===== src/rtl/div_pkg.sv =====
// Shared definitions for the sequential restoring divider.
package div_pkg;

  localparam int unsigned DIV_N = 4;

  typedef enum logic [1:0] {
    IDLE = 2'd0,
    ITER = 2'd1,
    DONE = 2'd2
  } div_state_e;

  // Bits needed for a step counter that can hold the value n.
  function automatic int unsigned step_cnt_width(input int unsigned n);
    return $clog2(n + 1);
  endfunction

endpackage


===== src/rtl/div_data_path.sv =====
// Restoring-division datapath: R/Q/D registers, ripple subtractor and restore mux.
module div_data_path
  import div_pkg::*;
#(
  parameter int unsigned N = DIV_N
) (
  input  logic         clk,
  input  logic         clr,
  input  logic         load,
  input  logic         step,
  input  logic [N-1:0] dividend,
  input  logic [N-1:0] divisor,
  output logic [N-1:0] q_next,
  output logic [N-1:0] rem_next
);

  logic [N:0]   r_q, r_d;
  logic [N-1:0] q_q, q_d;
  logic [N-1:0] d_q, d_d;

  logic [N:0]   r_sh;
  logic [N:0]   sub_b;
  logic [N:0]   trial;
  logic [N:0]   r_next;
  logic         borrow;

  // R never exceeds the divisor, so its MSB is always 0 and drops out of the shift.
  always_comb begin
    r_sh  = (r_q << 1) | {{N{1'b0}}, q_q[N-1]};
    sub_b = {1'b0, d_q};
  end

  always_comb begin : ripple_sub
    logic bw;
    bw    = 1'b0;
    trial = '0;
    for (int unsigned i = 0; i <= N; i++) begin
      trial[i] = r_sh[i] ^ sub_b[i] ^ bw;
      bw       = (~r_sh[i] & sub_b[i]) | (~(r_sh[i] ^ sub_b[i]) & bw);
    end
    borrow = bw;
  end

  always_comb begin
    r_next   = borrow ? r_sh : trial;
    q_next   = {q_q[N-2:0], ~borrow};
    rem_next = r_next[N-1:0];
  end

  always_comb begin
    r_d = r_q;
    q_d = q_q;
    d_d = d_q;
    if (load) begin
      r_d = '0;
      q_d = dividend;
      d_d = divisor;
    end else if (step) begin
      r_d = r_next;
      q_d = q_next;
    end
  end

  always_ff @(posedge clk or negedge clr) begin
    if (!clr) begin
      r_q <= '0;
      q_q <= '0;
      d_q <= '0;
    end else begin
      r_q <= r_d;
      q_q <= q_d;
      d_q <= d_d;
    end
  end

endmodule


===== src/rtl/seq_divider.sv =====
// Sequential unsigned divider: FSM, step counter and result registers around div_data_path.
module seq_divider
  import div_pkg::*;
#(
  parameter int unsigned N = DIV_N
) (
  input  logic         clk,
  input  logic         clr,
  input  logic         start,
  input  logic [N-1:0] dividend,
  input  logic [N-1:0] divisor,
  output logic [N-1:0] quotient,
  output logic [N-1:0] remainder,
  output logic         busy,
  output logic         done,
  output logic         div_by_zero
);

  localparam int unsigned CW = step_cnt_width(N);

  div_state_e   state_q, state_d;
  logic [CW-1:0] cnt_q, cnt_d;
  logic [N-1:0] quot_q, quot_d;
  logic [N-1:0] rem_q, rem_d;
  logic         dbz_q, dbz_d;
  logic         armed_q, armed_d;

  logic         dp_load;
  logic         dp_step;
  logic [N-1:0] q_next;
  logic [N-1:0] rem_next;

  div_data_path #(.N(N)) u_data_path (
    .clk      (clk),
    .clr      (clr),
    .load     (dp_load),
    .step     (dp_step),
    .dividend (dividend),
    .divisor  (divisor),
    .q_next   (q_next),
    .rem_next (rem_next)
  );

  // armed_q stays low for the first edge after reset release so a start
  // presented across the release is never accepted.
  always_comb begin
    state_d = state_q;
    cnt_d   = cnt_q;
    quot_d  = quot_q;
    rem_d   = rem_q;
    dbz_d   = dbz_q;
    armed_d = 1'b1;
    dp_load = 1'b0;
    dp_step = 1'b0;
    case (state_q)
      IDLE: begin
        if (start && armed_q) begin
          if (divisor == '0) begin
            quot_d  = '1;
            rem_d   = dividend;
            dbz_d   = 1'b1;
            state_d = DONE;
          end else begin
            dp_load = 1'b1;
            cnt_d   = '0;
            dbz_d   = 1'b0;
            state_d = ITER;
          end
        end
      end
      ITER: begin
        dp_step = 1'b1;
        cnt_d   = cnt_q + CW'(1);
        if (cnt_q == CW'(N - 1)) begin
          quot_d  = q_next;
          rem_d   = rem_next;
          state_d = DONE;
        end
      end
      DONE: begin
        state_d = IDLE;
      end
      default: begin
        state_d = IDLE;
      end
    endcase
  end

  always_ff @(posedge clk or negedge clr) begin
    if (!clr) begin
      state_q <= IDLE;
      cnt_q   <= '0;
      quot_q  <= '0;
      rem_q   <= '0;
      dbz_q   <= 1'b0;
      armed_q <= 1'b0;
    end else begin
      state_q <= state_d;
      cnt_q   <= cnt_d;
      quot_q  <= quot_d;
      rem_q   <= rem_d;
      dbz_q   <= dbz_d;
      armed_q <= armed_d;
    end
  end

  always_comb begin
    quotient    = quot_q;
    remainder   = rem_q;
    div_by_zero = dbz_q;
    busy        = (state_q != IDLE);
    done        = (state_q == DONE);
  end

endmodule


===== config.mk =====
export PLATFORM = asap7
export DESIGN_NAME = seq_divider
export DESIGN_NICKNAME = d
export VERILOG_FILES = /design/src/rtl/div_pkg.sv /design/src/rtl/div_data_path.sv /design/src/rtl/seq_divider.sv
export SDC_FILE = /design/constraint.sdc
export NUM_CORES = 1
export LEC_CHECK = 0
export BUFFER_PORTS_ARGS = -buffer_cell BUFx4_ASAP7_75t_R
export CORE_UTILIZATION = 52
export CORNER = WC
export CTS_CLUSTER_SIZE = 10
export DETAILED_ROUTE_END_ITERATION = 8
export PLACE_DENSITY = 0.77
export SETUP_SLACK_MARGIN = 40.0
export SLEW_MARGIN = 20
export SYNTH_ARGS = -nofsm -noshare
export SYNTH_HDL_FRONTEND = slang
export SYNTH_HIERARCHICAL = 1
export SYNTH_MINIMUM_KEEP_SIZE = 0
export SYNTH_SLANG_ARGS = --single-unit

===== constraint.sdc =====
# times in ps, capacitances in fF
create_clock -name clk -period 480 [get_ports clk]
set_input_delay 96 -clock clk [delete_from_list [all_inputs] [get_ports clk]]
set_output_delay 96 -clock clk [all_outputs]
set_load 2 [all_outputs]

===== asap7_excerpts/config.mk =====
# Excerpt of asap7/config.mk
# The design's config.mk overrides what is set with ?=.
export DONT_USE_CELLS          = *x1p*_ASAP7* *xp*_ASAP7*
export DONT_USE_CELLS          += SDF* ICG*
export MIN_ROUTING_LAYER       ?= M2
export MIN_CLK_ROUTING_LAYER   ?= M4
export MAX_ROUTING_LAYER       ?= M7

===== asap7_excerpts/tech.lef =====
# Excerpt of asap7/lef/asap7_tech_1x_201209.lef
LAYER M1
  TYPE ROUTING ;
  DIRECTION VERTICAL ;
  PITCH 0.036 ;
  WIDTH 0.018 ;
END M1
LAYER M2
  TYPE ROUTING ;
  DIRECTION HORIZONTAL ;
  WIDTH 0.018 ;
  PITCH 0.045 0.036 ;
END M2
LAYER M3
  TYPE ROUTING ;
  DIRECTION VERTICAL ;
  PITCH 0.036 ;
  WIDTH 0.018 ;
END M3
LAYER M4
  TYPE ROUTING ;
  DIRECTION HORIZONTAL ;
  PITCH 0.048 ;
  WIDTH 0.024 ;
END M4
LAYER M5
  TYPE ROUTING ;
  DIRECTION VERTICAL ;
  PITCH 0.048 ;
  WIDTH 0.024 ;
END M5
LAYER M6
  TYPE ROUTING ;
  DIRECTION HORIZONTAL ;
  PITCH 0.064 ;
  WIDTH 0.032 ;
END M6
LAYER M7
  TYPE ROUTING ;
  DIRECTION VERTICAL ;
  PITCH 0.064 ;
  WIDTH 0.032 ;
  TYPE ROUTING ;
  DIRECTION VERTICAL ;
END M7
# Excerpt of asap7/lef/asap7sc7p5t_28_R_1x_220121a.lef
SITE asap7sc7p5t
  CLASS CORE ;
  SIZE 0.054 BY 0.270 ;
END asap7sc7p5t

===== asap7_excerpts/setRC.tcl =====
# Excerpt of asap7/setRC.tcl
# Resistance in kohm and capacitance in fF, per um of wire. Final timing uses extracted values instead.
set_layer_rc -layer M2 -resistance 4.62311E-02 -capacitance 1.84542E-01
set_layer_rc -layer M3 -resistance 3.63251E-02 -capacitance 1.53955E-01
set_layer_rc -layer M4 -resistance 2.03083E-02 -capacitance 1.89434E-01
set_layer_rc -layer M5 -resistance 1.93005E-02 -capacitance 1.71593E-01
set_layer_rc -layer M6 -resistance 1.18619E-02 -capacitance 1.76146E-01
set_layer_rc -layer M7 -resistance 1.25311E-02 -capacitance 1.47030E-01
set_wire_rc -signal -resistance 3.23151E-02 -capacitance 1.73323E-01
set_wire_rc -clock -resistance 5.13971E-02 -capacitance 1.44549E-01

===== asap7_excerpts/cells.lib =====
/* Excerpt of the cell library that the flow read, with its values unchanged. Cells: for some kinds
   of gate, the type with the most instances after synthesis of the first run. Some cells of the
   worst setup path after synthesis of the first run are included. Delay tables are given for some
   arcs of that path. Of an arc's conditions, only those that set its delay on the path are kept.
   Further tables are examples, with their first few index points only. All files have the units and
   conditions of the first. Other cells, attributes and tables are omitted. */
/* asap7/lib/NLDM/asap7sc7p5t_AO_RVT_SS_nldm_211120.lib.gz */
library (asap7sc7p5t_AO_RVT_SS_nldm_211120) {
  delay_model : table_lookup;
  capacitive_load_unit (1,ff);
  leakage_power_unit : "1pW";
  time_unit : "1ps";
  voltage_unit : "1V";
  nom_temperature : 100;
  nom_voltage : 0.63;
  operating_conditions (PVT_0P63V_100C) {
    process : 1;
    temperature : 100;
    voltage : 0.63;
  }
  lu_table_template (delay_template_7x7_x1) {
    variable_1 : input_net_transition;
    variable_2 : total_output_net_capacitance;
  }
  power_lut_template (power_template_7x7_x1) {
    variable_1 : input_transition_time;
    variable_2 : total_output_net_capacitance;
  }
  cell (AO21x1_ASAP7_75t_R) {
    area : 0.08748;
    leakage_power () {
      value : 1595.57;
    }
    pin (Y) {
      direction : output;
      function : "(A1 * A2) + (B)";
      timing () {
        related_pin : "B";
        timing_sense : positive_unate;
        timing_type : combinational;
        when : "(!A1 * A2)";
        cell_rise (delay_template_7x7_x1) {
          index_1 ("5, 10, 20, 40, 80, 160, 320");
          index_2 ("0.72, 1.44, 2.88, 5.76, 11.52, 23.04, 46.08");
          values ( \
            "19.6543, 24.6058, 34.0038, 52.509, 89.3497, 162.938, 310.063", \
            "21.4816, 26.4092, 35.837, 54.3619, 91.2158, 164.803, 311.894", \
            "25.0036, 29.9268, 39.3891, 57.9067, 94.7838, 168.369, 315.478", \
            "30.6768, 35.6699, 45.143, 63.7159, 100.612, 174.238, 321.329", \
            "38.6171, 43.681, 53.1996, 71.8767, 108.809, 182.415, 329.525", \
            "49.503, 54.7643, 64.3441, 82.9674, 120.145, 193.583, 340.705", \
            "64.017, 69.8778, 79.7196, 98.3889, 135.352, 209.259, 356.42" \
          );
        }
      }
      internal_power () {
        related_pin : "B";
        when : "(!A1 * !A2)";
        rise_power (power_template_7x7_x1) {
          index_1 ("5, 10, 20");
          index_2 ("0.72, 1.44, 2.88");
          values ( \
            "0.0825674, 0.085276, 0.087346", \
            "0.0801757, 0.0829891, 0.0852547", \
            "0.0757783, 0.0782676, 0.0810863" \
          );
        }
      }
    }
    pin (A1) {
      direction : input;
      capacitance : 0.514506;
    }
    pin (A2) {
      direction : input;
      capacitance : 0.528252;
    }
    pin (B) {
      direction : input;
      capacitance : 0.529141;
    }
  }
}
/* asap7/lib/NLDM/asap7sc7p5t_INVBUF_RVT_SS_nldm_220122.lib.gz */
library (asap7sc7p5t_INVBUF_RVT_SS_nldm_211120) {
  lu_table_template (delay_template_7x7_x1) {
    variable_1 : input_net_transition;
    variable_2 : total_output_net_capacitance;
  }
  cell (INVx1_ASAP7_75t_R) {
    area : 0.04374;
    leakage_power () {
      value : 707.158;
    }
    pin (Y) {
      direction : output;
      function : "!A";
      timing () {
        related_pin : "A";
        timing_sense : negative_unate;
        timing_type : combinational;
        cell_fall (delay_template_7x7_x1) {
          index_1 ("5, 10, 20, 40, 80, 160, 320");
          index_2 ("0.72, 1.44, 2.88, 5.76, 11.52, 23.04, 46.08");
          values ( \
            "8.10077, 11.6397, 18.61, 32.5206, 60.4052, 116.053, 227.272", \
            "10.0385, 13.475, 20.5114, 34.4091, 62.2385, 117.783, 229.035", \
            "13.3213, 17.2632, 24.2587, 38.2193, 66.037, 121.527, 232.688", \
            "17.9629, 23.5335, 31.9242, 45.8725, 73.6283, 129.002, 240.03", \
            "24.2246, 32.2549, 44.0278, 61.344, 89.3587, 144.255, 254.776", \
            "32.7812, 43.8698, 60.0924, 84.6722, 119.795, 176.055, 286.655", \
            "43.8774, 59.4999, 82.2933, 116.631, 166.354, 236.966, 349.355" \
          );
        }
      }
    }
    pin (A) {
      direction : input;
      capacitance : 0.578766;
    }
  }
}
/* asap7/lib/NLDM/asap7sc7p5t_SEQ_RVT_SS_nldm_220123.lib */
library (asap7sc7p5t_SEQ_RVT_SS_nldm_220123) {
  power_lut_template (passive_power_template_7x1) {
    variable_1 : input_transition_time;
  }
  cell (DFFASRHQNx1_ASAP7_75t_R) {
    area : 0.37908;
    leakage_power () {
      value : 4004.39;
    }
    pin (QN) {
      direction : output;
      function : "IQN";
    }
    pin (CLK) {
      direction : input;
      capacitance : 0.433982;
      internal_power () {
        when : "(!D * !RESETN * !SETN * !QN)";
        rise_power (passive_power_template_7x1) {
          index_1 ("5, 10");
          values ( \
            "0.212268, 0.210696" \
          );
        }
      }
    }
    pin (D) {
      direction : input;
      capacitance : 0.527811;
    }
    pin (RESETN) {
      direction : input;
      capacitance : 0.704025;
    }
    pin (SETN) {
      direction : input;
      capacitance : 1.02641;
    }
    ff (IQN,IQNN) {
      clear : "!SETN";
      clocked_on : "CLK";
      next_state : "!D";
      preset : "!RESETN";
    }
  }
}
/* asap7/lib/NLDM/asap7sc7p5t_SIMPLE_RVT_SS_nldm_211120.lib.gz */
library (asap7sc7p5t_SIMPLE_RVT_SS_nldm_211120) {
  lu_table_template (delay_template_7x7_x1) {
    variable_1 : input_net_transition;
    variable_2 : total_output_net_capacitance;
  }
  cell (FAx1_ASAP7_75t_R) {
    area : 0.20412;
    pin (CON) {
      direction : output;
      function : "(!A * !B) + (!A * !CI) + (!B * !CI)";
      timing () {
        related_pin : "CI";
        timing_sense : negative_unate;
        timing_type : combinational;
        when : "(!A * B)";
        cell_rise (delay_template_7x7_x1) {
          index_1 ("5, 10, 20, 40, 80, 160, 320");
          index_2 ("0.72, 1.44, 2.88, 5.76, 11.52, 23.04, 46.08");
          values ( \
            "27.9516, 37.3704, 55.892, 92.704, 166.124, 312.832, 606.115", \
            "29.31, 38.8267, 57.3897, 94.336, 167.778, 314.371, 607.774", \
            "32.0129, 41.5366, 60.1928, 97.097, 170.549, 317.345, 610.632", \
            "38.159, 47.5405, 66.3862, 103.154, 176.615, 323.43, 616.578", \
            "48.9991, 60.1423, 78.7871, 115.905, 189.378, 335.944, 628.896", \
            "62.8874, 77.562, 102.234, 142.413, 215.432, 362.049, 653.64", \
            "81.2644, 100.136, 133.055, 185.991, 268.186, 413.807, 706.208" \
          );
        }
      }
    }
    pin (SN) {
      direction : output;
      function : "(A * B * !CI) + (A * !B * CI) + (!A * B * CI) + (!A * !B * !CI)";
    }
    pin (A) {
      direction : input;
      capacitance : 1.68142;
    }
    pin (B) {
      direction : input;
      capacitance : 1.83977;
    }
    pin (CI) {
      direction : input;
      capacitance : 1.3961;
    }
  }
}

== The excerpt's cells in the synthesized netlist of the first run ==
{| class="wikitable"
|+ Cells by type
! library cell !! number !! area of all instances (um^2)
|-
| DFFASRHQNx1 || 27 || 10.235
|-
| INVx1 || 26 || 1.137
|-
| AO21x1 || 15 || 1.312
|-
| FAx1 || 3 || 0.612
|-
| types not in the excerpt (28) || 88 || 9.375
|-
| all cells || 159 || 22.672
|}

== Slew, load and delay along the worst setup path after synthesis of the first run ==
No wires, ideal clock.

* Path type: reg-to-reg
* Launch clock arrival: 0.0 ps

{| class="wikitable"
|+ Arc by arc
! library cell !! timing arc !! transitions !! input transition (ps) !! fanout !! load (fF) !! arc delay (ps) !! arrival at the output (ps)
|-
| DFFASRHQNx1 || CLK to QN || rise to fall || 0.0 || 4 || 2.36 || 96.9 || 96.9
|-
| AND2x2 || A to Y || fall to fall || 54.6 || 1 || 1.40 || 46.6 || 143.5
|-
| FAx1 || CI to CON || fall to rise || 16.4 || 1 || 0.58 || 29.2 || 172.7
|-
| INVx1 || A to Y || rise to fall || 58.4 || 1 || 1.40 || 27.1 || 199.8
|-
| FAx1 || CI to CON || fall to rise || 28.3 || 1 || 1.39 || 43.4 || 243.2
|-
| FAx1 || CI to CON || rise to fall || 78.3 || 4 || 3.44 || 69.4 || 312.6
|-
| NAND2x2 || B to Y || fall to rise || 89.6 || 7 || 5.07 || 51.8 || 364.4
|-
| AND2x2 || B to Y || rise to rise || 60.4 || 2 || 1.49 || 44.1 || 408.5
|-
| OR2x2 || B to Y || rise to rise || 20.3 || 1 || 0.51 || 27.5 || 436.0
|-
| AND3x1 || C to Y || rise to rise || 11.6 || 1 || 0.53 || 34.1 || 470.1
|-
| AO21x1 || B to Y || rise to rise || 18.6 || 1 || 0.53 || 23.2 || 493.3
|-
| AO21x2 || A2 to Y || rise to rise || 16.0 || 1 || 0.53 || 29.2 || 522.5
|}

* Data arrival time: 522.5 ps
* Required time: 446.2 ps
* Slack: -76.3 ps

==> results of run 1 <==
cells by family after synthesis:
| group | after synthesis |
|---|---|
| compound gates | 46 |
| xor+xnor | 1 |
| fa+ha+maj | 3 |
| buf+inv | 38 |
| flops | 27 |
| other cells | 2 |
| simple gates | 42 |
flip-flops by register name (all words and copies together), names as in the netlist:
name / count
div_by_zero: 1
cnt_q: 3
armed_q: 1
quotient: 4
state_q: 2
u_data_path/d_q: 4
u_data_path/r_q: 4
remainder: 4
u_data_path/q_q: 4
layout make-up:
| class | instances | area, um^2 |
|---|---|---|
| fill | 214 | 13.8 |
| inverter | 28 | 1.31 |
| tie | 28 | 1.22 |
| sequential | 27 | 10.2 |
| clock inverter | 1 | 0.0875 |
| timing repair buffer | 44 | 3.92 |
| multi-input combinational | 92 | 10.1 |
| tap | 48 | 1.40 |
| clock buffer | 3 | 0.219 |
cell usage in the layout, fill, tap and decap left out, types with 5 or more instances in the layout:
master	Yosys	layout
AND2x2	8	8
AND3x1	10	10
AO21x1	15	15
AO21x2	5	5
AOI211x1	5	5
AOI21x1	8	8
BUFx2	6	23
BUFx4	0	21
DFFASRHQNx1	27	27
INVx1	26	26
NAND2x1	7	7
OA211x2	5	5
TIEHIx1	2	28
through the flow:
| step | util (%) | worst slack [ps] |
|---|---|---|
| floorplan | - | -76.0 |
| global placement | 65.5 | -52.8 |
| detailed placement | 65.5 | -75.1 |
| CTS | 66.8 | -87.3 |
| global route | 67.3 | -107 |
| finish | 67.3 | -88.3 |
timing repair:
item | 4_1_cts | 5_1_grt
endpoints found under the setup margin | 11 | 11
resized for setup | 1 | 3
hold endpoints to repair | 0 | 0
setup buffers | 3 | 2
pin swaps | 2 | 4
power by group through the flow:
stage	clock (mW)	sequential, mW	combinational [mW]
final	0.0228	0.107	0.224
after global routing	0.0238	0.108	0.236
after CTS	0.0228	0.106	0.220
after detailed placement	0	0.109	0.216
after global placement	0	0.108	0.211
after floorplan	0	0.104	0.172
worst max-delay path by stage:
stage | startpoint | end | slack (ps) | cells after the start
3_3_place_gp | u_data_path/d_q[0] | remainder[1] | -53 | 12
4_1_cts | u_data_path/d_q[0] | remainder[2] | -87 | 12
3_5_place_dp | u_data_path/d_q[0] | remainder[1] | -75 | 12
6_report | u_data_path/d_q[0] | remainder[1] | -88 | 12
2_1_floorplan | u_data_path/q_q[3] | remainder[1] | -76 | 11
5_1_grt | u_data_path/d_q[0] | remainder[2] | -107 | 12
per-layer routing:
metal,vias up,wire length [um]
M7,-,0
M5,0,6
M1,614,-
M3,96,212
M6,0,0
M2,884,162
M4,10,36
worst max-delay path, cell delays in order, from the launching register on:
cell	delay (ps)
DFFASRHQNx1	105
INVx1	21
AND2x2	34
FAx1	30
INVx1	29
FAx1	49
FAx1	70
NAND2x2	48
AND2x2	42
OR2x2	27
AND3x1	35
AO21x1	24
AO21x2	30
==> results.md, run 1 <==
* HPWL after detailed placement at roughly 330 um
* Total CTS buffers at 3
* Max-slew violation count at 0
* Total Power at approximately 0.35 mW
* Largest family of logic cells by synthesized area: compound AO/OA/AOI/OAI gates
* Final setup viols at 10
* GPL Wtd Cong at 0.512
* Simple logic cell fraction of the synthesized area at around 18%
* Ys flop type: DFFASRHQNx1
* Reg2reg setup slack at -88 ps
* Crit-path max FO at 6
* ANT cells at 0
* 1st-pass router iterations at 2
* Number of synthesized register bits at 27
* Area of the core at approximately 42 um^2
* CP endpoint kind: flop
* IO Pins at 22
* Compound-Gate Fraction of Synth Area at a little under a quarter
* Via/cell ratio at slightly below 6
* IO Port Bufs at 21
* FF-to-FF path depth at 12
* Synth warn at 33
* WP data arrival at approximately 620 ps
* Yosys top cell by area: DFFASRHQNx1
* CTS tree: done
* Sequential area share after synthesis at a little under half
* Sequential power share at between 30% and 40%
* Async S/R FF share, synth at 100%
* Grt total ovfl at 0
* Cells after DPL at roughly 260
* Final hold violations at 0
* Crit Path Class: flop to flop
* Final Non-Filler Cells at 271
* TNS Setup at -534 ps
* Cell area after synthesis at 22.7 um^2
* Pin count of the biggest net entering global routing at 28
* Peak VDD IR at around 3.1 mV
* CTS Hold Buffers Added at 0
* Outcome: complete, but fails checks
* Yosys cell types at 32
* Xor/xnor share of the synthesized area at less than 1%
* Post-synth top cells: DFFASRHQNx1 (27), INVx1 (26), AO21x1 (15), AND3x1 (10)
* Vias at ~1.6k
* Unrepaired setup endpoints after global routing: true
* Die area at 74.0 um^2
* Global-route wire length before repair at 713 um
* CP required at 535 ps
* Violated checks: negative setup slack
* Nets at between 200 and 250
* Syn Inst Count at around 160
* RR Startpoint: u_data_path/d_q[0]
* Final WS setup at -88.3 ps
* Tmin final at about 570 ps
* Die height at approximately 8.6 um
* Adder-Cell Fraction of Synth Area at about 2.7%
* Hold_ws at around 18 ps
* Power density over the cells at 12400 mW/mm^2
* Share of the synthesized area in the top cell type at approximately 45%
* Initial Utilization at 53.5%
* Clock Skew at 8.31 ps
* Critical path startpoint category: flop
* Fin area at ~29 um^2
* Clk sink count at 27
* Synth area leaders: DFFASRHQNx1 (45%), AO21x1 (5.8%), INVx1 (5.0%)
* Max clock buf depth at 2
* Gr busiest metal: M2
* M2 usage at between 15 and 20%
* Internal power at approximately 0.21 mW
* Routed WL per cell at 1.54 um
* Fraction of power spent switching nets at approximately two fifths
* CTS root buf: BUFx2
* F_max at 1.76 GHz
* Total track usage at 7.39%
* Max-slew headroom at between 50% and 60%
* Clock slew at reported path FFs at between 70 and 80 ps
* HP Class: input port to asynchronous set/reset pin
* GR Layer Usage M4 at 1.92%
* M3 Use GR at about 15%
* Clk pwr share at ~6.4%
* Drt drc at 0
* Vias in the first global route at around 1.5k
* Worst-skew pair later-pin latency at about 78 ps
* Final ANT Viol Nets at 0
* Syn_area_per_cell at approximately 0.14 um^2
* Placement row count at 24
* Placed Area at 27.7 um^2
* Ratio of cells with drive above 1 in the final layout at roughly 35%
* Chip Width at roughly 8.6 um
* First DRT Iteration DRCs at 28
* Sw power at ~0.14 mW
* Worst Max-Slew Pin Slew at 157 ps
* Reg2Reg Capture Point: remainder[1]
* Synthesis-to-layout area growth at 25.7%
* Gate power share at 63.4%
* Fin crit share at 118%
* H-tree depth at 1
* Most frequent cell after synthesis: DFFASRHQNx1
* Routed wire length at 418 um
* LEAKAGE at around 260 nW
* Max cap viols at 0
No activity file was read; power rests on OpenSTA's default activity.
==> inputs of run 2 (changes only) <==
--- a/config.mk
+++ b/config.mk
@@ -10,7 +10,7 @@
 export CORNER = WC
 export CTS_CLUSTER_SIZE = 10
 export DETAILED_ROUTE_END_ITERATION = 8
-export PLACE_DENSITY = 0.77
+export PLACE_DENSITY_LB_ADDON = 0.3
 export SETUP_SLACK_MARGIN = 40.0
 export SLEW_MARGIN = 20
 export SYNTH_ARGS = -nofsm -noshare
==> run 2 against run 1 <==
Against the previous run:
- the flow still finishes with violations (negative setup slack)
- core utilization up 0.34 points
- clock skew down 0.92 ps
- die area is the same
- highest routed layer unchanged
- power increased by 2.0%
- first-iteration DRC count down 18%
- final cell count increased by 0.37%
- non-clock buffer count increased by 1
- sequential cell count unchanged
- routed wire length increased by 0.96%
- critical endpoint unchanged
==> results.md, run 2 (same netlist as run 1, synthesis figures left out) <==
* Clk pwr share at 6.1% (-0.3 points)
* Final hold violations at 0 (unchanged)
* Vias in the first global route at 1560 (+4.6%)
* Hold_ws at 20.9 ps (+3.30 ps)
* Final core utilization at 67.7% (+0.34 points)
* Fin area at 28.6 um^2 (+0.51%)
* Chip Width at 8.60 um (unchanged)
* Grt total ovfl at 0 (unchanged)
* CP required at 532 ps (-3 ps)
* Crit path launch: u_data_path/d_q[0]
* Violated checks: negative setup slack
* Max-slew violation count at 0 (unchanged)
* Pin count of the biggest net entering global routing at 28 (unchanged)
* Tmin final at 553 ps (-14.9 ps)
* Most frequent CP cell: FAx1
* CP endpoint kind: flop
* Clock Skew at 7.39 ps (-0.921 ps)
* Final setup viols at 9 (-1)
* Routed wire length at 422 um (+0.96%)
* Fraction of power spent switching nets at 38.6% (-0.69 points)
* CTS root buf: BUFx2
* RR Startpoint: u_data_path/d_q[0]
* Fin crit share at 115% (-3.1 points)
* CP max stage cell: DFFASRHQNx1
* ANT cells at 0 (unchanged)
* Cells after DPL at 263 (+0.38%)
* Reg2Reg Capture Point: remainder[1]
* IO Pins at 22 (unchanged)
* Global-route wire length before repair at 707 um (-0.84%)
* Reg2reg setup slack at -73 ps (+15 ps)
* Sw power at 0.139 mW (+0.21%)
* Final WS setup at -73.4 ps (+14.9 ps)
* Worst path bufs/invs at 2 (unchanged)
* Placement row count at 24 (unchanged)
* CTS Hold Buffers Added at 0 (unchanged)
* FILL cells at 223 (+4.2%)
* IO Port Bufs at 21 (unchanged)
* Final ANT Viol Nets at 0 (unchanged)
* GPL Wtd Cong at 0.513 (+0.16%)
* Synthesis-to-layout area growth at 26.4%
* Drt drc at 0 (unchanged)
* Total track usage at 7.43% (+0.037 points)
* Worst-skew pair later-pin latency at 76 ps (-3 ps)
* Placed Area at 27.8 um^2 (+0.26%)
* H-tree depth at 1 (unchanged)
* Initial Utilization at 53.5% (unchanged)
* Unrepaired setup endpoints after global routing: true
* HP Class: input port to asynchronous set/reset pin
* Total CTS buffers at 3 (unchanged)
* CTS tree: done
* Outcome: complete, but fails checks
* First DRT Iteration DRCs at 23 (-18%)
* Worst Max-Slew Pin Slew at 124 ps (-33.3 ps)
* HPWL after detailed placement at 326 um (-1.7%)
* Most frequent cells in the layout: TIEHIx1 (28), DFFASRHQNx1 (27), INVx1 (26)
* WP data arrival at 606 ps (-18 ps)
* Max-slew headroom at 61.4% (+10 points)
* Crit-path max FO at 6 (unchanged)
* Crit Path Class: flop to flop
* Commonest non-fill, non-tap cell in the layout: TIEHIx1
* Die height at 8.60 um (unchanged)
* Power density over the cells at 12600 mW/mm^2 (+1.5%)
* Peak VDD IR at 2.96 mV (-4.3%)
* F_max at 1.81 GHz (+2.7%)
* Top Family by Delay on Critical Path: simple AND/OR/NAND/NOR gates
* Critical path startpoint category: flop
* Final Non-Filler Cells at 272 (+0.37%)
* Clk sink count at 27 (unchanged)
* Via/cell ratio at 5.99 (+1.2%)
* Gate power share at 64.8% (+1.4 points)
* CP Cell Sequence: INVx1 > AND2x2 > FAx1 > INVx1 > FAx1 > FAx1 > NAND2x2 > AND2x4 > OR2x2 > AND3x1 > AO21x1 > AO21x2
* Max cap viols at 0 (unchanged)
* Die area at 74.0 um^2 (unchanged)
* Total Power at 0.361 mW (+2.0%)
* Sequential power share at 29.1% (-1.0 points)
* Largest stage delay on the critical path at 101 ps (-5 ps)
* LEAKAGE at 267 nW (+1.3%)
* FF-to-FF path depth at 12 (unchanged)
* Clock slew at reported path FFs at 69 ps (-7 ps)
* Ratio of cells with drive above 1 in the final layout at 35.7% (+0.29 points)
* Internal power at 0.221 mW (+3.2%)
* Area of the core at 42.3 um^2 (unchanged)
* 1st-pass router iterations at 2 (unchanged)
* Max clock buf depth at 2 (unchanged)
* Vias at 1629 (+1.6%)
* Routed WL per cell at 1.55 um (+0.59%)
* Nets at 239 (+0.42%)
-- run 2: worst max path at each step --
stage	endpoint	slack (ps)	depth (start not counted)
floorplan	remainder[1]	-76	11
global placement	remainder[1]	-52	12
detailed placement	remainder[2]	-64	12
CTS	remainder[1]	-73	12
global route	remainder[1]	-89	12
finish	remainder[1]	-73	12
-- run 2: per-stage QoR --
step / worst slack [ps] / TNS [ps]
floorplan: -76.0 / -271
CTS: -72.6 / -369
finish: -73.4 / -435
global route: -88.6 / -587
global placement: -52.2 / -230
detailed placement: -64.4 / -302
-- run 2: per-layer routing --
metal  GRT usage [%]  wire length, um  share of wire (%)
M2              16.7              159                 38
M3              15.1              216                 51
M4              2.14               38                9.0
M5              2.07                7                1.7
M6                 0                0                  0
M7                 0                0                  0
-- run 2: layout make-up --
cell class                 count  area, um^2  share of cell area [%]
clock buffer                   4       0.292                    1.02
timing repair buffer          45        4.02                    14.0
tie                           28        1.22                    4.27
tap                           48        1.40                    4.89
inverter                      28        1.31                    4.58
sequential                    27        10.2                    35.7
multi-input combinational     92        10.2                    35.5
-- run 2: worst reg2reg max path: cells and delay by family (launching register included) --
family	cells	stage delay, ps
AND/OR/NAND/NOR	5	186
flip-flops	1	101
adder cells (fa/ha/maj)	3	142
AO/OA/AOI/OAI	2	54
buffers and inverters	2	48
-- run 2: timing repair --
action / in CTS / in global routing
resized for setup: 3 / 2
setup endpoints to repair: 12 / 10
setup buffers: 4 / 1
pin swaps: 2 / 0
-- run 2: power by group through the flow --
stage / clock network (mW) / registers [mW] / logic, mW
floorplan: 0 / 0.104 / 0.172
global placement: 0 / 0.107 / 0.214
detailed placement: 0 / 0.108 / 0.217
CTS: 0.0224 / 0.105 / 0.227
global route: 0.0235 / 0.107 / 0.244
finish: 0.0219 / 0.105 / 0.234
==> inputs of run 3 (changes only) <==
--- a/config.mk
+++ b/config.mk
@@ -6,7 +6,7 @@
 export NUM_CORES = 1
 export LEC_CHECK = 0
 export BUFFER_PORTS_ARGS = -buffer_cell BUFx4_ASAP7_75t_R
-export CORE_UTILIZATION = 52
+export CORE_UTILIZATION = 51
 export CORNER = WC
 export CTS_CLUSTER_SIZE = 10
 export DETAILED_ROUTE_END_ITERATION = 8
@@ -15,6 +15,4 @@
 export SLEW_MARGIN = 20
 export SYNTH_ARGS = -nofsm -noshare
 export SYNTH_HDL_FRONTEND = slang
-export SYNTH_HIERARCHICAL = 1
-export SYNTH_MINIMUM_KEEP_SIZE = 0
 export SYNTH_SLANG_ARGS = --single-unit
==> run 3 against run 2 <==
Against the previous run:
- the run still ends with negative setup slack unresolved
- sequential power is essentially flat
- worst setup slack improved by 18 ps
- die area decreased by 6.7%
- clock power rose by 24%
- power shrank 14%
- first-iteration DRC count fell by 17%
- combinational power shrank 23%
- clock skew is 1.7 ps higher
- register-to-register slack improved by 18 ps
- critical path type unchanged
- largest cell class unchanged
- highest routed layer unchanged
==> results.md, run 3 <==
* Final setup viols at 10 (+1)
* ANT cells at 0 (unchanged)
* Cell area after synthesis at 20.3 um^2 (-10%)
* Chip Width at 8.31 um (-3.4%)
* Syn Inst Count at 141 (-11%)
* Ratio of cells with drive above 1 in the final layout at 33.7% (-2.0 points)
* Crit Path Class: flop to flop
* Pin count of the biggest net entering global routing at 28 (unchanged)
* Multi-input combinational cell area at 8.22 um^2 (-19%)
* Clk sink count at 27 (unchanged)
* CP required at 538 ps (+5 ps)
* DR WL M3 at 191 um (-12%)
* Global-route wire length before repair at 620 um (-12%)
* First DRT Iteration DRCs at 19 (-17%)
* Syn_area_per_cell at 0.144 um^2 (+1.0%)
* Share of the synthesized area in the top cell type at 50.4% (+5.3 points)
* Clock Skew at 9.07 ps (+1.68 ps)
* Total track usage at 7.05% (-0.37 points)
* 1st-pass router iterations at 2 (unchanged)
* Routed wire length at 367 um (-13%)
* GPL Wtd Cong at 0.494 (-3.8%)
* Total CTS buffers at 3 (unchanged)
* Vias at 1373 (-16%)
* Nets at 214 (-10%)
* Sequential power share at 33.3% (+4.2 points)
* Routed WL per cell at 1.50 um (-3.4%)
* Critical path startpoint category: flop
* Worst Max-Slew Pin Slew at 106 ps (-17.0 ps)
* Power density over the cells at 12100 mW/mm^2 (-3.9%)
* Peak VDD IR at 3.91 mV (+32%)
* M4 WL at 41 um (+7.9%)
* HP Class: input port to asynchronous set/reset pin
* Max clock buf depth at 2 (unchanged)
* Post-synth top cells: DFFASRHQNx1 (27), INVx1 (25), AO21x1 (13), AND2x2 (10), OA21x2 (9)
* Async S/R FF share, synth at 100% (unchanged)
* Tmin final at 535 ps (-18.0 ps)
* CTS tree: done
* Highest metal used: M5
* Number of synthesized register bits at 27 (unchanged)
* H-tree depth at 1 (unchanged)
* FILL cells at 216 (-3.1%)
* Most frequent cells in the layout: TIEHIx1 (28), DFFASRHQNx1 (27), INVx1 (25)
* Sw power at 0.117 mW (-16%)
* Hold_ws at 21.5 ps (+0.652 ps)
* Most frequent cell after synthesis: DFFASRHQNx1
* F_max at 1.87 GHz (+3.4%)
* Yosys top cell by area: DFFASRHQNx1
* Worst-skew pair later-pin latency at 77 ps (about the same)
* Die height at 8.31 um (-3.4%)
* Final hold violations at 0 (unchanged)
* Wl on M2 at 126 um (-21%)
* Synth area leaders: DFFASRHQNx1 (50%), AO21x1 (5.6%), INVx1 (5.4%)
* Unrepaired setup endpoints after global routing: true
* LEAKAGE at 235 nW (-12%)
* Internal power at 0.195 mW (-12%)
* Crit-path max FO at 6 (unchanged)
* Sequential area share after synthesis at 50.4% (+5.3 points)
* Via/cell ratio at 5.60 (-6.4%)
* Vias in the first global route at 1356 (-13%)
* Synth warn at 1 (-97%)
* Synthesis-to-layout area growth at 27.0%
* Commonest non-fill, non-tap cell in the layout: TIEHIx1
* Clk pwr share at 8.7% (+2.6 points)
* Max-slew violation count at 0 (unchanged)
* Final ANT Viol Nets at 0 (unchanged)
* Final WS setup at -55.5 ps (+18.0 ps)
* Grt total ovfl at 0 (unchanged)
* Area of the core at 38.9 um^2 (-8.1%)
* Total Power at 0.312 mW (-14%)
* Ys flop type: DFFASRHQNx1
* Clock slew at reported path FFs at 71 ps (+2 ps)
* IO Pins at 22 (unchanged)
* Initial Utilization at 52.2% (-1.3 points)
* CP endpoint kind: flop
* IO Port Bufs at 21 (unchanged)
* Drt drc at 0 (unchanged)
* Max-slew headroom at 66.7% (+5.3 points)
* Gate power share at 58.0% (-6.8 points)
* Final Non-Filler Cells at 245 (-9.9%)
* Fin crit share at 112% (-3.7 points)
* HPWL after detailed placement at 286 um (-12%)
* Cells after DPL at 235 (-11%)
* Placement row count at 23 (-4.2%)
* Violated checks: negative setup slack
* Outcome: complete, but fails checks
* Max cap viols at 0 (unchanged)
* Fraction of power spent switching nets at 37.4% (-1.2 points)
* Die area at 69.1 um^2 (-6.7%)
* Post-place setup slack at -38.0 ps (+26.4 ps)
* CTS root buf: BUFx2
* Yosys cell types at 27 (-16%)
* WP data arrival at 593 ps (-13 ps)
* FF+latch area at 10.2 um^2 (unchanged)
==> run 3: what timing repair did <==
action,in CTS,in global routing
resized for setup,0,1
endpoints found under the setup margin,12,12
cloned,0,0
setup buffers,2,4
pin swaps,1,3
hold buffers,0,0
==> run 3: final timing paths <==
path	from	endpoint	slack, ps	cells past startpoint
setup / recovery	u_data_path.d_q[0]	remainder[1]	-55	11
hold reg to reg	cnt_q[2]	cnt_q[2]	82	1
hold / removal	clr	remainder[0]	22	1
setup reg to reg	u_data_path.d_q[0]	remainder[1]	-55	11
max in group asynchronous	clr	u_data_path.r_q[0]	423	1
min in group clk	dividend[0]	u_data_path.q_q[0]	50	2
==> run 3: area by class of cell <==
type	instances	share of cell area, %
Inverter	27	4.80
Sequential cell	27	39.7
Tie cell	28	4.75
Multi-Input combinational cell	80	31.9
Clock buffer	4	1.64
Timing Repair Buffer	33	12.0
Tap cell	46	5.20
==> run 3: power groups by stage <==
stage	clock [mW]	combinational, mW	sequential (mW)
2_1_floorplan	0	0.142	0.105
3_3_place_gp	0	0.167	0.106
3_5_place_dp	0	0.170	0.107
4_1_cts	0.0278	0.175	0.105
5_1_grt	0.0290	0.190	0.106
6_report	0.0272	0.181	0.104
==> run 3: critical path, cell delays in order (launching register included) <==
cell and delay, ps:
DFFASRHQNx1 102, INVx1 21, AND2x2 34, FAx1 30, INVx1 28, FAx1 47, FAx1 63, NAND2x1 63
AND2x2 43, OR3x1 27, AO21x1 28, OA21x2 31
==> run 3: kinds of logic after synthesis <==
family	count (synthesis)	share of synthesized area, %
fa+ha+maj	3	3.02
compound gates	36	18.7
simple gates	40	17.9
other cells	1	0.215
buf+inv	33	8.97
flops	27	50.4
xor+xnor	1	0.790
==> run 3: per-layer routing <==
layer | vias up | GRT usage (%)
M1 | 535 | -
M2 | 752 | 14.9
M3 | 76 | 15.5
M4 | 10 | 2.62
M5 | 0 | 1.35
M6 | 0 | 0
M7 | - | 0
==> run 3: stage by stage <==
| step | utilization, % | instance area, um^2 | TNS [ps] |
|---|---|---|---|
| after floorplan | - | 21.5 | -180 |
| after global routing | 66.3 | 25.8 | -629 |
| final | 66.3 | 25.8 | -468 |
| after CTS | 65.5 | 25.5 | -446 |
| after detailed placement | 63.8 | 24.8 | -298 |
| after global placement | 63.8 | 24.8 | -158 |
